## src/rtl/vga_pkg.sv

```systemverilog
// Shared VGA timing constants, FSM state types and counter helper.
// Latency: n/a (package).
// Backpressure: n/a; the raster is free-running.
package vga_pkg;

    localparam int CNT_W = 10;

    localparam int H_ACTIVE_DEF   = 640;
    localparam int H_FP_DEF       = 16;
    localparam int H_SYNC_DEF     = 96;
    localparam int H_BP_DEF       = 48;
    localparam int V_ACTIVE_DEF   = 480;
    localparam int V_FP_DEF       = 10;
    localparam int V_SYNC_DEF     = 2;
    localparam int V_BP_DEF       = 33;
    localparam int PIPE_DELAY_DEF = 1;

    localparam int H_TOTAL_DEF = H_ACTIVE_DEF + H_FP_DEF + H_SYNC_DEF + H_BP_DEF;
    localparam int V_TOTAL_DEF = V_ACTIVE_DEF + V_FP_DEF + V_SYNC_DEF + V_BP_DEF;

    // Idle value of the {blank, hs_n, vs_n} bundle: not visible, syncs deasserted.
    localparam logic [2:0] SYNC_IDLE = 3'b011;

    typedef enum logic [1:0] {
        H_ST_ACT,
        H_ST_FP,
        H_ST_SYNC,
        H_ST_BP
    } h_state_t;

    typedef enum logic [1:0] {
        V_ST_ACT,
        V_ST_FP,
        V_ST_SYNC,
        V_ST_BP
    } v_state_t;

    // Wrap is an explicit compare-and-clear so non power-of-two totals work.
    function automatic logic [CNT_W-1:0] cnt_next(input logic [CNT_W-1:0] cnt,
                                                  input logic [CNT_W-1:0] last);
        return (cnt == last) ? '0 : cnt + 1'b1;
    endfunction

endpackage

```

## src/rtl/vga_delay_line.sv

```systemverilog
// Fixed-depth register delay line with a programmable reset value.
// Latency: DEPTH cycles (DEPTH = 0 is a straight wire).
// Backpressure: none; shifts every cycle.
module vga_delay_line #(
    parameter int               WIDTH   = 3,
    parameter int               DEPTH   = 1,
    parameter logic [WIDTH-1:0] RST_VAL = '0
) (
    input  logic             vga_clk,
    input  logic             reset_n,
    input  logic [WIDTH-1:0] din,
    output logic [WIDTH-1:0] dout
);

    generate
        if (DEPTH == 0) begin : g_bypass
            logic unused_clk_rst;
            assign unused_clk_rst = vga_clk ^ reset_n;
            assign dout = din;
        end else begin : g_pipe
            logic [WIDTH-1:0] stage [DEPTH];

            always_ff @(posedge vga_clk or negedge reset_n) begin
                if (!reset_n) begin
                    for (int i = 0; i < DEPTH; i++) begin
                        stage[i] <= RST_VAL;
                    end
                end else begin
                    stage[0] <= din;
                    for (int i = 1; i < DEPTH; i++) begin
                        stage[i] <= stage[i-1];
                    end
                end
            end

            assign dout = stage[DEPTH-1];
        end
    endgenerate

endmodule

```

## src/rtl/vga_timing_gen.sv

```systemverilog
// VGA raster timing: pixel/line counters, H/V phase FSMs, syncs, blank and delayed copies.
// Latency: all outputs registered; *_d outputs lag their sources by PIPE_DELAY cycles.
// Backpressure: none; free-running on vga_clk.
module vga_timing_gen
    import vga_pkg::*;
#(
    parameter int H_ACTIVE   = H_ACTIVE_DEF,
    parameter int H_FP       = H_FP_DEF,
    parameter int H_SYNC     = H_SYNC_DEF,
    parameter int H_BP       = H_BP_DEF,
    parameter int V_ACTIVE   = V_ACTIVE_DEF,
    parameter int V_FP       = V_FP_DEF,
    parameter int V_SYNC     = V_SYNC_DEF,
    parameter int V_BP       = V_BP_DEF,
    parameter int PIPE_DELAY = PIPE_DELAY_DEF
) (
    input  logic             vga_clk,
    input  logic             reset_n,
    output logic [CNT_W-1:0] DrawX,
    output logic [CNT_W-1:0] DrawY,
    output logic             blank,
    output logic             hs_n,
    output logic             vs_n,
    output logic             line_start,
    output logic             frame_start,
    output logic             blank_d,
    output logic             hs_n_d,
    output logic             vs_n_d
);

    localparam int H_TOTAL = H_ACTIVE + H_FP + H_SYNC + H_BP;
    localparam int V_TOTAL = V_ACTIVE + V_FP + V_SYNC + V_BP;

    localparam logic [CNT_W-1:0] H_LAST     = CNT_W'(H_TOTAL - 1);
    localparam logic [CNT_W-1:0] H_FP_X     = CNT_W'(H_ACTIVE);
    localparam logic [CNT_W-1:0] H_SYNC_X   = CNT_W'(H_ACTIVE + H_FP);
    localparam logic [CNT_W-1:0] H_BP_X     = CNT_W'(H_ACTIVE + H_FP + H_SYNC);
    localparam logic [CNT_W-1:0] V_LAST     = CNT_W'(V_TOTAL - 1);
    localparam logic [CNT_W-1:0] V_FP_Y     = CNT_W'(V_ACTIVE);
    localparam logic [CNT_W-1:0] V_SYNC_Y   = CNT_W'(V_ACTIVE + V_FP);
    localparam logic [CNT_W-1:0] V_BP_Y     = CNT_W'(V_ACTIVE + V_FP + V_SYNC);

    h_state_t         h_state, h_nxt;
    v_state_t         v_state, v_nxt;
    logic             x_wrap;
    logic [CNT_W-1:0] x_nxt, y_nxt;
    logic [2:0]       dly_out;

    // Next-cycle position and phase; outputs are decoded from these so they
    // leave the flops aligned with DrawX/DrawY.
    always_comb begin
        x_wrap = (DrawX == H_LAST);
        x_nxt  = cnt_next(DrawX, H_LAST);
        y_nxt  = x_wrap ? cnt_next(DrawY, V_LAST) : DrawY;

        h_nxt = h_state;
        if (x_nxt == '0) begin
            h_nxt = H_ST_ACT;
        end else if (x_nxt == H_FP_X) begin
            h_nxt = H_ST_FP;
        end else if (x_nxt == H_SYNC_X) begin
            h_nxt = H_ST_SYNC;
        end else if (x_nxt == H_BP_X) begin
            h_nxt = H_ST_BP;
        end

        v_nxt = v_state;
        if (x_wrap) begin
            if (y_nxt == '0) begin
                v_nxt = V_ST_ACT;
            end else if (y_nxt == V_FP_Y) begin
                v_nxt = V_ST_FP;
            end else if (y_nxt == V_SYNC_Y) begin
                v_nxt = V_ST_SYNC;
            end else if (y_nxt == V_BP_Y) begin
                v_nxt = V_ST_BP;
            end
        end
    end

    // Reset parks the raster on the last pixel of the frame so the first
    // clock after release lands on (0,0).
    always_ff @(posedge vga_clk or negedge reset_n) begin
        if (!reset_n) begin
            DrawX       <= H_LAST;
            DrawY       <= V_LAST;
            h_state     <= H_ST_BP;
            v_state     <= V_ST_BP;
            blank       <= 1'b0;
            hs_n        <= 1'b1;
            vs_n        <= 1'b1;
            line_start  <= 1'b0;
            frame_start <= 1'b0;
        end else begin
            DrawX       <= x_nxt;
            DrawY       <= y_nxt;
            h_state     <= h_nxt;
            v_state     <= v_nxt;
            blank       <= (h_nxt == H_ST_ACT) && (v_nxt == V_ST_ACT);
            hs_n        <= (h_nxt != H_ST_SYNC);
            vs_n        <= (v_nxt != V_ST_SYNC);
            line_start  <= (x_nxt == '0);
            frame_start <= (x_nxt == '0) && (y_nxt == '0);
        end
    end

    vga_delay_line #(
        .WIDTH   (3),
        .DEPTH   (PIPE_DELAY),
        .RST_VAL (SYNC_IDLE)
    ) u_delay (
        .vga_clk (vga_clk),
        .reset_n (reset_n),
        .din     ({blank, hs_n, vs_n}),
        .dout    (dly_out)
    );

    assign {blank_d, hs_n_d, vs_n_d} = dly_out;

endmodule

```

## config.mk

```make
export PLATFORM = ihp-sg13g2
export DESIGN_NAME = vga_timing_gen
export DESIGN_NICKNAME = d
export VERILOG_FILES = /design/src/rtl/vga_pkg.sv /design/src/rtl/vga_delay_line.sv /design/src/rtl/vga_timing_gen.sv
export SDC_FILE = /design/constraint.sdc
export NUM_CORES = 1
export LEC_CHECK = 0
export BUFFER_PORTS_ARGS = -buffer_cell sg13g2_buf_2
export CORE_UTILIZATION = 35
export CTS_CLUSTER_SIZE = 7
export DETAILED_ROUTE_END_ITERATION = 10
export SYNTH_ARGS = -nofsm -noshare
export SYNTH_HDL_FRONTEND = slang
export SYNTH_SLANG_ARGS = --single-unit
```

## constraint.sdc

```tcl
create_clock -name vga_clk -period 2.21 [get_ports vga_clk]
set_input_delay 0.1105 -clock vga_clk [delete_from_list [all_inputs] [get_ports vga_clk]]
set_output_delay 0.1105 -clock vga_clk [all_outputs]
set_load 0.005 [all_outputs]
```

==> impl_metrics.py <==
metrics = {
    "run_status": {
        "run_status": "complete, no violations",
    },
    "floorplanning": {
        "die_y_um": 127,
        "n_tap_cell": 0,
        "ios": 30,
        "row_count": 23,
        "dieArea_um2": 16100,
        "start_util_pct": 37.3,
        "core_area_um2": 7930,
        "die_w_um": 127,
    },
    "yosys": {
        "seq_area_frac_synth_pct": 53.0,
        "yosysWarnings": 1,
        "syn-instance-count": 176,
        "synth_top_area_share_pct": 53.0,
        "synth-simple-area-share_pct": 24.4,
        "postSynthAreaPerCell_um2": 16.8,
        "synth_ff_type": "dfrbpq_1",
        "netlist_area_um2": 2960,
        "yosysTopAreaCell": "dfrbpq_1",
        "synth_compound_area_share_pct": 9.08,
        "ys_types": 28,
        "yosysMostFrequentCell": "dfrbpq_1",
        "synthTopCellsByArea": "dfrbpq_1 53%, xnor2_1 5.9%, o21ai_1 4.9%",
        "synthTopCellsByCount": "32 x dfrbpq_1, 21 x inv_1, 16 x o21ai_1",
        "muxShareOfSynthArea_pct": 1.29,
        "synth_comb_area_leader": "simple AND/OR/NAND/NOR gates",
        "synth-xor-area-share_pct": 6.38,
        "ys_seq_elements": 32,
        "synth_fp_nets": 178,
    },
    "power_and_ir_drop": {
        "leakage_uw": 0.298,
        "ir_drop_v": 0.00185,
        "pwr_density_cell_nw_per_um2": 305,
        "total_power_uw": 1020,
    },
    "clocking": {
        "post_cts.repair.setup_buffers": 0,
        "cts_tree": "built",
        "cts_resized": 0,
        "cts_sinks": 32,
        "cts_root_buf": "buf_4",
        "cts_buffers": 9,
        "clk_latency_ns": 0.22,
        "cts_buffer_depth": 2,
        "cts_hold_repair.buffers": 0,
        "h-tree-depth": 3,
        "cts.reportedPaths.clkPinSlew_ns": 0.04,
    },
    "global_routing": {
        "grt_max_degree": 9,
        "track_usage_pct": 4.78,
        "antenna_found_initial": 0,
        "grt-ovfl-total": 0,
        "grt_pass1_wl_um": 8240,
        "grt_pass1_vias": 1369,
    },
    "route": {
        "routed_via_density": 6.13,
        "route.detailed.drc": 0,
        "vias": 1323,
        "drtIter0Drc": 116,
        "first_pass_iters": 4,
        "wirelength_um": 5110,
        "routedWlPerCell_um": 23.7,
        "detail-route-antenna-nets": 0,
    },
    "timing": {
        "hold_violations": 0,
        "worstMarginPinSlew_ns": 0.363,
        "slew-limit-headroom_pct": 85.5,
        "finalMaxSlewViolations": 0,
        "fin_crit_ns": 1.86,
        "rsz0062_at_grt": "false",
        "fanout_violations": 0,
        "finalSetupViolCount": 0,
        "period_share_pct": 84.1,
        "setup_ws_ns": 0.352,
        "max_freq_mhz": 538,
        "fin_skew_ns": 0.00375,
        "tns_ns": 0,
    },
    "job": {
        "maxCapViolCount": 0,
    },
    "layout": {
        "drive_gt1_share_pct": 19.4,
        "num_antenna_cells": 0,
        "layout-area-overhead-vs-synth_pct": 13.6,
        "nets": 220,
    },
    "place": {
        "io_buffers": 29,
        "place.gp.congestion": 0.468,
        "place_ws_ns": 0.384,
        "hpwl_um": 3950,
    },
    "critical_path": {
        "path_class": "flop to flop",
        "start_kind": "flop",
        "worst_ep_arrival_time_ns": 1.96,
        "path_max_fanout": 8,
        "critical_path_required_ns": 2.31,
        "cp-end-kind": "flop",
    },
    "min_path": {
        "hp-class": "input pin to asynchronous set/reset pin",
    },
}
layout make-up:
class | count | area, um2
clock buffer | 9 | 131
sequential | 32 | 1570
inverter | 21 | 114
timing repair buffer | 38 | 328
fill | 502 | 4570
multi-input combinational | 116 | 1220
cells by family (layout without fill, tap and decap cells):
family / count (synthesis) / count (layout)
simple gates: 74 / 74
flops: 32 / 32
buf+inv: 28 / 68
compound gates: 27 / 27
xor+xnor: 13 / 13
mux: 2 / 2
critical path, stage by stage (launching register included):
cell and delay (ns):
dfrbpq_1 0.22, nor4_2 0.35, nand3_1 0.31, or4_1 0.33, o21ai_1 0.09, a221oi_1 0.13, nor3_2 0.14, and4_1 0.17
metrics by stage:
step           util (%)  instance area [um2]  hold slack, ns  instances
5_1_grt            42.4                 3360           0.107        216
3_3_place_gp       40.7                 3230           0.196        207
3_5_place_dp       40.7                 3230           0.195        207
2_1_floorplan         -                 2960           0.193        176
4_1_cts            42.4                 3360           0.114        216
6_report           42.4                 3360           0.121        216
power breakdown:
| part | internal [uW] | switching [uW] |
|---|---|---|
| combinational | 1.54 | 7.73 |
| clock | 148 | 126 |
| sequential | 741 | 0 |
| total | 891 | 134 |
flip-flops by register name, indices dropped and copies added, names as in the netlist:
signal        flops
DrawX            10
DrawY            10
blank             1
frame_start       1
h_state           2
hs_n              1
line_start        1
u_delay.dout      3
v_state           2
vs_n              1
worst paths after layout:
| path | start | endpoint | slack [ns] | cells after the start |
|---|---|---|---|---|
| setup / recovery | DrawX[0] | blank | 0.35 | 7 |
| hold / removal | reset_n | DrawX[1] | 0.12 | 1 |
| setup reg to reg | DrawX[0] | blank | 0.35 | 7 |
| hold reg to reg | hs_n | u_delay.dout[1] | 0.21 | 0 |
| max in group asynchronous | reset_n | v_state[1] | 1.59 | 3 |
| min in group vga_clk | hs_n | u_delay.dout[1] | 0.21 | 0 |
layout by cell type, fill, tap and decap left out, types with 4 or more instances in the layout:
master / n
a21oi_1: 5
and2_1: 5
and3_1: 4
and4_1: 4
buf_1: 9
buf_2: 29
buf_4: 9
dfrbpq_1: 32
inv_1: 21
nand2_1: 14
nand3_1: 9
nand4_1: 7
nor2_1: 9
nor3_1: 8
o21ai_1: 16
xnor2_1: 12
per-layer routing:
metal | track usage, % | wire length, um | up-vias
Metal3 | 7.56 | 2370 | 10
Metal2 | 12.1 | 2700 | 605
Metal5 | 0 | 0 | -
Metal4 | 0 | 49 | 0
Metal1 | - | - | 708
Note: power is estimated with default switching activity, not from simulation.
